===== config.mk =====
export PLATFORM = asap7
export DESIGN_NAME = usr_seq_flat
export DESIGN_NICKNAME = d
export VERILOG_FILES = /design/src/rtl/usr_pkg.sv /design/src/rtl/usr_seq_if.sv /design/src/rtl/usr_cell.sv /design/src/rtl/usr_seq.sv /design/src/flat_wrapper.sv
export SDC_FILE = /design/constraint.sdc
export NUM_CORES = 1
export LEC_CHECK = 0
export BUFFER_PORTS_ARGS = -buffer_cell BUFx4_ASAP7_75t_R
export CAP_MARGIN = 20
export CORE_MARGIN = 2
export CORE_UTILIZATION = 35
export CORNER = BC
export DETAILED_ROUTE_END_ITERATION = 8
export PLACE_DENSITY = 0.68
export SYNTH_ARGS = -nofsm -noshare
export SYNTH_HDL_FRONTEND = slang
export SYNTH_SLANG_ARGS = --single-unit

===== constraint.sdc =====
# times in ps, capacitances in fF
create_clock -name clk -period 215 [get_ports clk]
set_input_delay 32.25 -clock clk [delete_from_list [all_inputs] [get_ports clk]]
set_output_delay 32.25 -clock clk [all_outputs]
set_load 2 [all_outputs]

===== src/rtl/usr_pkg.sv =====
// Shared types for the universal shift register with sequencer.
// Holds the operation encodings, FSM states and the mode decoder.
package usr_pkg;

    typedef enum logic [2:0] {
        M_HOLD = 3'b000,
        M_SHR  = 3'b001,
        M_SHL  = 3'b010,
        M_LOAD = 3'b011,
        M_ASR  = 3'b100,
        M_ROR  = 3'b101,
        M_ROL  = 3'b110,
        M_RSVD = 3'b111
    } usr_mode_t;

    typedef enum logic {
        S_IDLE = 1'b0,
        S_RUN  = 1'b1
    } usr_state_t;

    // Rotates collapse to HOLD when the rotate option is not built.
    function automatic usr_mode_t usr_decode(
        input logic [2:0] m,
        input bit         rot_en
    );
        usr_mode_t r;
        r = usr_mode_t'(m);
        unique case (1'b1)
            (r == M_RSVD):                    r = M_HOLD;
            (!rot_en && (r == M_ROR)):        r = M_HOLD;
            (!rot_en && (r == M_ROL)):        r = M_HOLD;
            default:                          r = r;
        endcase
        return r;
    endfunction

endpackage


===== src/rtl/usr_seq_if.sv =====
// Control/data bundle between a client and usr_seq.
// master drives the operation request, slave is the register.
interface usr_seq_if #(
    parameter int WIDTH   = 8,
    parameter int COUNT_W = 4
) ();

    logic [2:0]         mode;
    logic [WIDTH-1:0]   pin;
    logic               lin;
    logic               rin;
    logic               start;
    logic [COUNT_W-1:0] count;
    logic [WIDTH-1:0]   out;
    logic               sout_r;
    logic               sout_l;
    logic               busy;
    logic               done;

    modport master (
        output mode, pin, lin, rin, start, count,
        input  out, sout_r, sout_l, busy, done
    );

    modport slave (
        input  mode, pin, lin, rin, start, count,
        output out, sout_r, sout_l, busy, done
    );

endinterface


===== src/rtl/usr_cell.sv =====
// One bit of the shift register: next-state mux and flop.
// All neighbour/serial/rotate sources arrive pre-wired from the top.
module usr_cell
    import usr_pkg::*;
(
    input  logic      clk,
    input  logic      reset,
    input  usr_mode_t op,
    input  logic      d,
    input  logic      shr_in,
    input  logic      shl_in,
    input  logic      asr_in,
    input  logic      ror_in,
    input  logic      rol_in,
    output logic      q
);

    logic nxt;

    always_comb begin
        nxt = q;
        case (op)
            M_SHR:   nxt = shr_in;
            M_SHL:   nxt = shl_in;
            M_LOAD:  nxt = d;
            M_ASR:   nxt = asr_in;
            M_ROR:   nxt = ror_in;
            M_ROL:   nxt = rol_in;
            default: nxt = q;
        endcase
    end

    always_ff @(posedge clk or negedge reset) begin
        if (!reset) begin
            q <= 1'b0;
        end else begin
            q <= nxt;
        end
    end

endmodule


===== src/rtl/usr_seq.sv =====
// Universal shift register with start/busy/done shift sequencer.
// Define USR_SEQ_ROTATE_EN to implement ROR/ROL (else they hold).
module usr_seq
    import usr_pkg::*;
#(
    parameter int WIDTH   = 8,
    parameter int COUNT_W = 4
) (
    input logic    clk,
    input logic    reset,
    usr_seq_if.slave bus
);

`ifdef USR_SEQ_ROTATE_EN
    localparam bit ROT_EN = 1'b1;
`else
    localparam bit ROT_EN = 1'b0;
`endif

    usr_state_t         state;
    usr_state_t         state_n;
    usr_mode_t          lmode;
    usr_mode_t          op;
    logic [COUNT_W-1:0] rem;
    logic               done_q;
    logic               busy_c;
    logic               last;
    logic               go;

    logic [WIDTH-1:0]   q;
    logic [WIDTH-1:0]   shr_v;
    logic [WIDTH-1:0]   shl_v;
    logic [WIDTH-1:0]   asr_v;
    logic [WIDTH-1:0]   ror_v;
    logic [WIDTH-1:0]   rol_v;

    assign go   = (state == S_IDLE) && bus.start;
    assign last = (rem == COUNT_W'(1));

    always_ff @(posedge clk or negedge reset) begin
        if (!reset) begin
            state <= S_IDLE;
        end else begin
            state <= state_n;
        end
    end

    always_comb begin
        state_n = state;
        unique case (state)
            S_IDLE: begin
                if (bus.start && (bus.count != '0)) begin
                    state_n = S_RUN;
                end
            end
            S_RUN: begin
                if (last) begin
                    state_n = S_IDLE;
                end
            end
            default: state_n = S_IDLE;
        endcase
    end

    // A start edge itself performs no operation on the register.
    always_comb begin
        op     = M_HOLD;
        busy_c = 1'b0;
        unique case (state)
            S_IDLE: begin
                op = bus.start ? M_HOLD : usr_decode(bus.mode, ROT_EN);
            end
            S_RUN: begin
                op     = lmode;
                busy_c = 1'b1;
            end
            default: begin
                op     = M_HOLD;
                busy_c = 1'b0;
            end
        endcase
    end

    always_ff @(posedge clk or negedge reset) begin
        if (!reset) begin
            lmode  <= M_HOLD;
            rem    <= '0;
            done_q <= 1'b0;
        end else if (go) begin
            lmode  <= usr_decode(bus.mode, ROT_EN);
            rem    <= bus.count;
            done_q <= (bus.count == '0);
        end else if (state == S_RUN) begin
            rem    <= rem - COUNT_W'(1);
            done_q <= last;
        end else begin
            done_q <= 1'b0;
        end
    end

    assign shr_v = {bus.rin,    q[WIDTH-1:1]};
    assign asr_v = {q[WIDTH-1], q[WIDTH-1:1]};
    assign ror_v = {q[0],       q[WIDTH-1:1]};
    assign shl_v = {q[WIDTH-2:0], bus.lin};
    assign rol_v = {q[WIDTH-2:0], q[WIDTH-1]};

    for (genvar i = 0; i < WIDTH; i++) begin : g_bit
        usr_cell u_cell (
            .clk    (clk),
            .reset  (reset),
            .op     (op),
            .d      (bus.pin[i]),
            .shr_in (shr_v[i]),
            .shl_in (shl_v[i]),
            .asr_in (asr_v[i]),
            .ror_in (ror_v[i]),
            .rol_in (rol_v[i]),
            .q      (q[i])
        );
    end

    assign bus.out    = q;
    assign bus.sout_r = q[0];
    assign bus.sout_l = q[WIDTH-1];
    assign bus.busy   = busy_c;
    assign bus.done   = done_q;

endmodule


===== src/flat_wrapper.sv =====
// flat-port wrapper written by rule: the top's interface ports become plain ports
module usr_seq_flat import usr_pkg::*;
#(
    parameter int WIDTH   = 8,
    parameter int COUNT_W = 4
)
  (clk, reset, bus_mode, bus_pin, bus_lin, bus_rin, bus_start, bus_count, bus_out, bus_sout_r, bus_sout_l, bus_busy, bus_done);
  usr_seq_if #(.WIDTH(WIDTH), .COUNT_W(COUNT_W)) bus_i ();
  input logic clk;
  input logic reset;
  input wire logic [$bits(bus_i.mode)-1:0] bus_mode;
  input wire logic [$bits(bus_i.pin)-1:0] bus_pin;
  input wire logic [$bits(bus_i.lin)-1:0] bus_lin;
  input wire logic [$bits(bus_i.rin)-1:0] bus_rin;
  input wire logic [$bits(bus_i.start)-1:0] bus_start;
  input wire logic [$bits(bus_i.count)-1:0] bus_count;
  output wire logic [$bits(bus_i.out)-1:0] bus_out;
  output wire logic [$bits(bus_i.sout_r)-1:0] bus_sout_r;
  output wire logic [$bits(bus_i.sout_l)-1:0] bus_sout_l;
  output wire logic [$bits(bus_i.busy)-1:0] bus_busy;
  output wire logic [$bits(bus_i.done)-1:0] bus_done;
  assign bus_i.mode = bus_mode;
  assign bus_i.pin = bus_pin;
  assign bus_i.lin = bus_lin;
  assign bus_i.rin = bus_rin;
  assign bus_i.start = bus_start;
  assign bus_i.count = bus_count;
  assign bus_out = bus_i.out;
  assign bus_sout_r = bus_i.sout_r;
  assign bus_sout_l = bus_i.sout_l;
  assign bus_busy = bus_i.busy;
  assign bus_done = bus_i.done;
  usr_seq #(.WIDTH(WIDTH), .COUNT_W(COUNT_W)) u_core (.clk(clk), .reset(reset), .bus(bus_i));
endmodule

==> results of run 1 <==
## power by group
group	internal (mW)	total (mW)	switching, mW
sequential	0.210	0.279	0.0689
clock	0.0249	0.0642	0.0393
combinational	0.344	0.641	0.298
## sequential cells by signal, indices dropped and copies added, names as in the netlist
name and count:
u_core.g_bit.u_cell.q 8, u_core.state 1, u_core.rem 4, u_core.bus.done 1, u_core.lmode 3
## cell families after synthesis
kind of cell           synth area share
AO/OA/AOI/OAI                     0.318
XOR/XNOR                        0.00905
buffers and inverters             0.118
flip-flops                        0.363
other                           0.00247
AND/OR/NAND/NOR                   0.188
## layer usage
layer  up-vias  track usage  share of wire
M3          74       0.0799           0.47
M5           0       0.0137          0.038
M7           -            0              0
M4          17       0.0201          0.091
M1         554            -              -
M6           0            0              0
M2         769       0.0857           0.39
## synthesized netlist by cell type, types with 2 or more instances
library cell / number
INVx1: 24
AND2x2: 6
AND3x1: 5
BUFx2: 10
OR3x1: 2
OR2x2: 2
AO221x1: 2
AO32x1: 3
AND4x1: 2
OA211x2: 3
AO21x1: 11
AOI21x1: 3
AOI221x1: 4
NOR2x1: 5
AO22x1: 5
OAI21x1: 4
DFFASRHQNx1: 17
NAND2x1: 6
AO22x2: 2
AOI22x1: 3
OA21x2: 2
## stage by stage
stage	utilization	setup TNS, ps
detailed placement	0.474	0
finish	0.492	0
floorplan	-	0
CTS	0.482	0
global route	0.492	-0.471
global placement	0.474	0
## how the worst min path moves through the flow
stage | cells after the start | from | to
after floorplan | 0 | reset | u_core.bus.done$_DFF_PN0_
after global placement | 1 | u_core.g_bit[0].u_cell.q$_DFFE_PN0P_ | u_core.g_bit[0].u_cell.q$_DFFE_PN0P_
after detailed placement | 1 | u_core.g_bit[0].u_cell.q$_DFFE_PN0P_ | u_core.g_bit[0].u_cell.q$_DFFE_PN0P_
after CTS | 2 | reset | u_core.g_bit[2].u_cell.q$_DFFE_PN0P_
after global routing | 2 | reset | u_core.g_bit[2].u_cell.q$_DFFE_PN0P_
final | 2 | reset | u_core.g_bit[1].u_cell.q$_DFFE_PN0P_
## worst max-delay path: stages, from the launching register on
cell	delay, ps
DFFASRHQNx1	55
BUFx3	23
INVx4	8
AO32x1	25
BUFx3	22
AND4x2	23
AO222x2	31
OAI21x1	9
## cell type report
class	count	area (um2)	share of cell area
clock buffers	4	0.292	0.0125
inverters	25	1.14	0.0488
multi-input cells	81	9.16	0.393
flip-flops and latches	17	6.44	0.276
well taps	50	1.46	0.0625
tie cells	17	0.744	0.0319
repair buffers	41	4.08	0.175
## timing repair
item,in CTS,in global routing
setup endpoints to repair,1,2
endpoints found under the hold margin,3,0
hold buffers,1,0
setup buffers,0,5
pin swaps,0,0
gates cloned,0,0
gates resized for setup,1,0
==> results by stage, run 1 <==
Route:
- The detailed-route DRC error count is 0.
- Once detail routing completed, the nets flagged for antenna violations numbered 0.
- For this block, the via count after detailed routing is 1414.
- The post-detailed-route wirelength per cell is 1.77 um.
- The total M3 wirelength after detailed routing is 197 um.
- After detailed routing, the number of vias per cell comes to 6.02.
- The detailed router finished its first iteration with 34 violations.
- The routed design has 416 um of wire.
- After detailed routing, the wire length on M2 is 163 um.
- In the detailed route, the total length drawn on M4 is 38 um.
- The total iterations of the first detailed-routing run is 2.

Run status:
- The flow ran to the end, and the final reports show no timing, DRC or antenna violations.

Synthesis:
- The post-synthesis instance total is 136.
- After synthesis, the netlist uses 36 different library cells.
- Of the synthesized area, sequential elements account for 0.363.
- For this run, the number of Yosys warnings is 1.
- The largest total area in the synthesized netlist belongs to DFFASRHQNx1.
- Of the post-synthesis cell area, the dominant cell type holds 0.363.
- The average instance in the mapped netlist occupies 0.130 um2.
- The synthesized netlist occupies a cell area of 17.7 um2.
- After synthesis, the share of flip-flops with an asynchronous set or reset is 1.00.
- In the post-synthesis netlist, the biggest area contributors are DFFASRHQNx1, INVx1, AO21x1.
- The number of register bits inferred by synthesis is 17.
- The primary flip-flop cell chosen by synthesis mapping is DFFASRHQNx1.

Floorplan:
- The floorplan has 25 rows.
- The vertical die dimension is 11.1 um.
- The region available for standard cell placement spans 47.4 um2.
- The starting utilization of the core area is 0.374.
- The die is 11.1 um wide.
- 32 I/O pins were placed.
- The total die area is 124 um2.

Timing:
- The post-layout minimum cycle time is 211 ps.
- Timing would allow up to 4750 MHz.
- For the final database, setup skew stands at 2.38 ps.
- The pin slew with the least headroom to its limit is 42.5 ps.
- The number of pins with negative max-slew slack in the final report is 0.
- Headroom to the max-slew limit came out at 0.867.
- The final count of negative-setup-slack endpoints is 0.
- The number of failing hold endpoints at the final stage was 0.
- The worst hold margin is 11.3 ps.
- Of the available clock period, the critical path in the final layout requires 0.980.
- In the post-route analysis, the smallest setup slack over all paths is 4.33 ps.

Worst hold path:
- The class of the worst hold path is in2async.

Job:
- The number of max-capacitance violations reported is 0.

Cells and area:
- In the layout the commonest cells are BUFx4, INVx1, DFFASRHQNx1, TIEHIx1, AO21x1.
- The number of antenna diodes in the final layout is 0.
- The fill cell instance count of the final layout is 266.
- The share of final-layout standard cells stronger than drive strength 1 is 0.373.
- Compared with the post-synthesis result, the final layout area differs by 31.5%.
- After the flow finishes, the layout carries non-filler instances totaling 235.
- Leaving out fill and tap cells, the most frequent cell in the layout is BUFx4.
- In the final design database the tool counted 206 nets.
- The final instance area is 23.3 um2.

Clock network:
- Clock-pin slew was measured on the worst setup and hold paths at 23 ps.
- The clock sink count is 17.
- The insertion delay to the later sink of the worst-skew pair is 33 ps.
- CTS placed an instance of BUFx2 at the clock tree root.
- The H-tree level count is 1.
- Clock tree synthesis inserted a total of 3 buffers.
- No sink is reached through more buffers than the 2 on the longest clock path.
- TritonCTS built the clock tree.

Worst setup path:
- The critical path starts at u_core.state$_DFF_PN0_.
- Of all nets on the critical path, the largest fanout is 10.
- The data arrival time of the critical path is 231 ps.
- For the worst setup path, the data required time is 236 ps.
- Setup slack on the worst reg-to-reg path comes out at 4 ps.
- In this run the critical register-to-register path is captured at u_core.g_bit[4].u_cell.q$_DFFE_PN0P_.
- The count of cells along the worst register-to-register path is 7.
- The worst setup path is launched from a register.
- The critical path is of the reg2reg type.
- The last element of the critical path is u_core.g_bit[4].u_cell.q$_DFFE_PN0P_.
- The reg-to-reg critical path startpoint is u_core.state$_DFF_PN0_.
- The worst setup path is captured at a register.

Place:
- Before CTS, the worst setup slack after placement is 3.42 ps.
- The post-detailed-placement half-perimeter wirelength is 345 um.
- Input and output buffers added on the ports amount to 31.
- The placement-stage cell area is 22.4 um2.
- The final weighted congestion of routability-driven global placement is 0.517.
- In this run, placement finished with an instance count of 225.

Global routing:
- Entering global routing, the biggest net connects 18 pins.
- The total congestion overflow after global routing is 0.
- In the global route stage, overall resource usage came out at 0.0410.
- The via count of the first global-routing pass came to 1375.
- The first global-routing pass estimated 662 um of wire.

Power:
- The design draws 985 uW.
- The maximum vdd drop is 6170 uV.
- For this design the ratio of total power to cell area is 42200 mW/mm2.
- For this design the static power due to leakage is 11.9 nW.
Note: power is estimated with default switching activity, not from simulation.
==> run 2, diff against run 1 <==
--- a/config.mk
+++ b/config.mk
@@ -12,6 +12,7 @@
 export CORNER = BC
 export DETAILED_ROUTE_END_ITERATION = 8
 export PLACE_DENSITY = 0.68
+export RECOVER_POWER = 25
 export SYNTH_ARGS = -nofsm -noshare
 export SYNTH_HDL_FRONTEND = slang
 export SYNTH_SLANG_ARGS = --single-unit
==> run 2 against run 1 <==
Against the previous run:
- worst hold slack better by 2.7 ps
- largest power group unchanged
- largest cell class unchanged
- non-clock buffer count stayed put
- register-to-register slack is essentially flat
- clock-buffer cell count is the same
- via count is the same
==> results by stage, run 2 (synthesized netlist as in run 1, its figures left out) <==
Global routing:
- The first-pass GRT wire length is 662 um (unchanged).
- The via count of the first global-routing pass was 1375 (unchanged).
- The overall track demand over capacity in global routing is 0.0410 (unchanged).
- The pin count of the biggest net entering global routing is 18 (unchanged).
- The total congestion overflow after global routing is 0 (unchanged).

Cells and area:
- The largest registers in the layout are u_core.g_bit.u_cell.q: 8 flops, u_core.rem: 4 flops, u_core.lmode: 3 flops.
- The share of final-layout standard cells stronger than drive strength 1 came to 0.373 (unchanged).
- The final cell count without fillers is 235 (unchanged).
- The top cell types in the final layout, fill and taps aside, are BUFx4, INVx1, DFFASRHQNx1, TIEHIx1, AO21x1.
- Ranked by flip-flop count, first place goes to u_core.g_bit.u_cell.q.
- Compared with the post-synthesis result, the final layout area differs by 31.3%.
- The most common cell after layout, fill and taps aside is BUFx4.
- The number of inserted diodes was 0 (unchanged).
- The flip-flop count of the largest register after layout is 8 (unchanged).
- The final layout net count was 206 (unchanged).
- The final instance area is 23.3 um2 (-0.12%).
- The core occupancy in the finished layout is 0.491 (-0.000615).

Place:
- The number of cells after detailed placement is 225 (unchanged).
- The placement-stage cell area was 22.4 um2 (unchanged).
- The worst slack at placement is 3.42 ps (unchanged).
- The final weighted congestion of routability-driven global placement is 0.517 (unchanged).
- The post-detailed-placement half-perimeter wirelength is 345 um (unchanged).
- The number of port buffers is 31 (unchanged).

Timing:
- The worst hold margin is 14.0 ps (+2.69 ps).
- The final worst-path setup slack is 4.33 ps (unchanged).
- The final critical-path share of the clock period came to 0.980 (unchanged).
- The post-layout minimum cycle time is 211 ps (unchanged).
- The number of pins with negative max-slew slack in the final report was 0 (unchanged).
- The setup skew after layout came to 2.38 ps (unchanged).
- The pin slew with the least headroom to its limit came to 57.7 ps (+15.2 ps).
- The number of failing hold endpoints at the final stage came to 0 (unchanged).
- The post-route setup TNS was 0 ps (unchanged).
- The fmax is 4750 MHz (unchanged).
- The final count of negative-setup-slack endpoints was 0 (unchanged).
- The max-slew headroom at the worst pin is 0.820 (-0.0474).

Route:
- The post-detailed-route wirelength per cell was 1.77 um (unchanged).
- The detail-routed via count per cell is 6.02 (unchanged).
- The via count is 1414 (unchanged).
- The wire length after detailed routing is 416 um (unchanged).
- The total M3 wirelength after detailed routing is 197 um (unchanged).
- The count of routing violations after the opening detailed-route iteration is 34 (unchanged).
- The final antenna-violating net count is 0 (unchanged).
- The detailed-route DRC error count is 0 (unchanged).
- The total iterations of the first detailed-routing run is 2 (unchanged).
- The total routed wire length on the M2 layer came to 163 um (unchanged).
- After detailed routing, no signal wire sits above M5.
- The amount of wire on M4 after detailed routing came to 38 um (unchanged).

Floorplan:
- The vertical die dimension is 11.1 um (unchanged).
- The core area is 47.4 um2 (unchanged).
- The die boundary width is 11.1 um (unchanged).
- The standard-cell row count is 25 (unchanged).
- The number of top-level pins was 32 (unchanged).
- The starting utilization of the core area is 0.374 (unchanged).
- The total die area is 124 um2 (unchanged).

Worst hold path:
- The class of the worst hold path is in2async.

Clock network:
- TritonCTS built the clock tree.
- The clock sink count is 17 (unchanged).
- The clock-pin slew of the registers on the worst-case setup and hold paths is 23 ps (about the same).
- The insertion delay to the later sink of the worst-skew pair is 33 ps (about the same).
- The library cell used as clock root buffer is BUFx2.
- The number of buffers added by the clock tree synthesis step is 3 (unchanged).
- The H-tree level count was 1 (unchanged).
- The worst-case clock buffer depth is 2 (unchanged).

Power:
- The maximum vdd drop is 6170 uV (about the same).
- The power per standard cell area is 42300 mW/mm2 (+0.10%).
- The leakage power came to 11.8 nW (-0.27%).
- The overall power after layout is 985 uW (about the same).

Worst setup path:
- The start point of the critical path is u_core.state$_DFF_PN0_.
- The element type at the critical path end is a register.
- The maximum net fanout on the critical path is 10 (unchanged).
- The startpoint identified for the worst register-to-register timing path is u_core.state$_DFF_PN0_.
- The data arrival time of the critical path is 231 ps (about the same).
- STA classifies the critical path startpoint as a register.
- The critical path in this run is classified as reg2reg.
- The data required time at the worst endpoint is 236 ps (about the same).

Run status:
- The run finished with clean final reports.

Job:
- The number of max-capacitance violations reported came to 0 (unchanged).
[run 2: changes by cell type in the layout (fill, tap and decap cells not counted)]
cell	change
BUFx2	+1
BUFx4	-1
[run 2: timing repair]
item,in CTS,in global routing
pin swaps,0,0
endpoints found under the setup margin,1,2
hold buffers,1,0
endpoints found under the hold margin,3,0
setup buffers,0,5
gates resized for setup,1,0
[run 2: path summary, 6_finish.rpt]
path	cells after the start	endpoint	slack (ps)
setup / recovery	7	u_core.g_bit[4].u_cell.q$_DFFE_PN0P_	4
max in group asynchronous	2	u_core.rem[3]$_DFFE_PN0P_	188
min in group clk	2	u_core.rem[0]$_DFFE_PN0P_	17
setup reg to reg	7	u_core.g_bit[4].u_cell.q$_DFFE_PN0P_	4
hold reg to reg	1	u_core.g_bit[0].u_cell.q$_DFFE_PN0P_	40
hold / removal	2	u_core.g_bit[1].u_cell.q$_DFFE_PN0P_	14
[run 2: where the power goes]
part,leakage (nW),total (mW),internal (mW),switching (mW)
registers,1.99,0.279,0.210,0.0689
logic,9.68,0.641,0.343,0.298
clock network,0.174,0.0642,0.0249,0.0393
total,11.8,0.985,0.579,0.406
[run 2: cell type report]
type	count	area [um2]
inverter	25	1.14
clock buffer	4	0.292
sequential	17	6.44
multi-input combinational	81	9.16
tie	17	0.744
fill	266	24.1
tap	50	1.46
timing repair buffer	41	4.05
[run 2: worst max-delay path: stages (launching register included)]
cell         delay (ps)
DFFASRHQNx1          55
BUFx3                23
INVx4                 8
AO32x1               25
BUFx3                22
AND4x2               23
AO222x2              31
OAI21x1               9
[run 2: per-layer routing]
layer | vias up | global-route usage
M7 | - | 0
M6 | 0 | 0
M5 | 0 | 0.0137
M4 | 17 | 0.0201
M3 | 74 | 0.0799
M2 | 769 | 0.0857
M1 | 554 | -
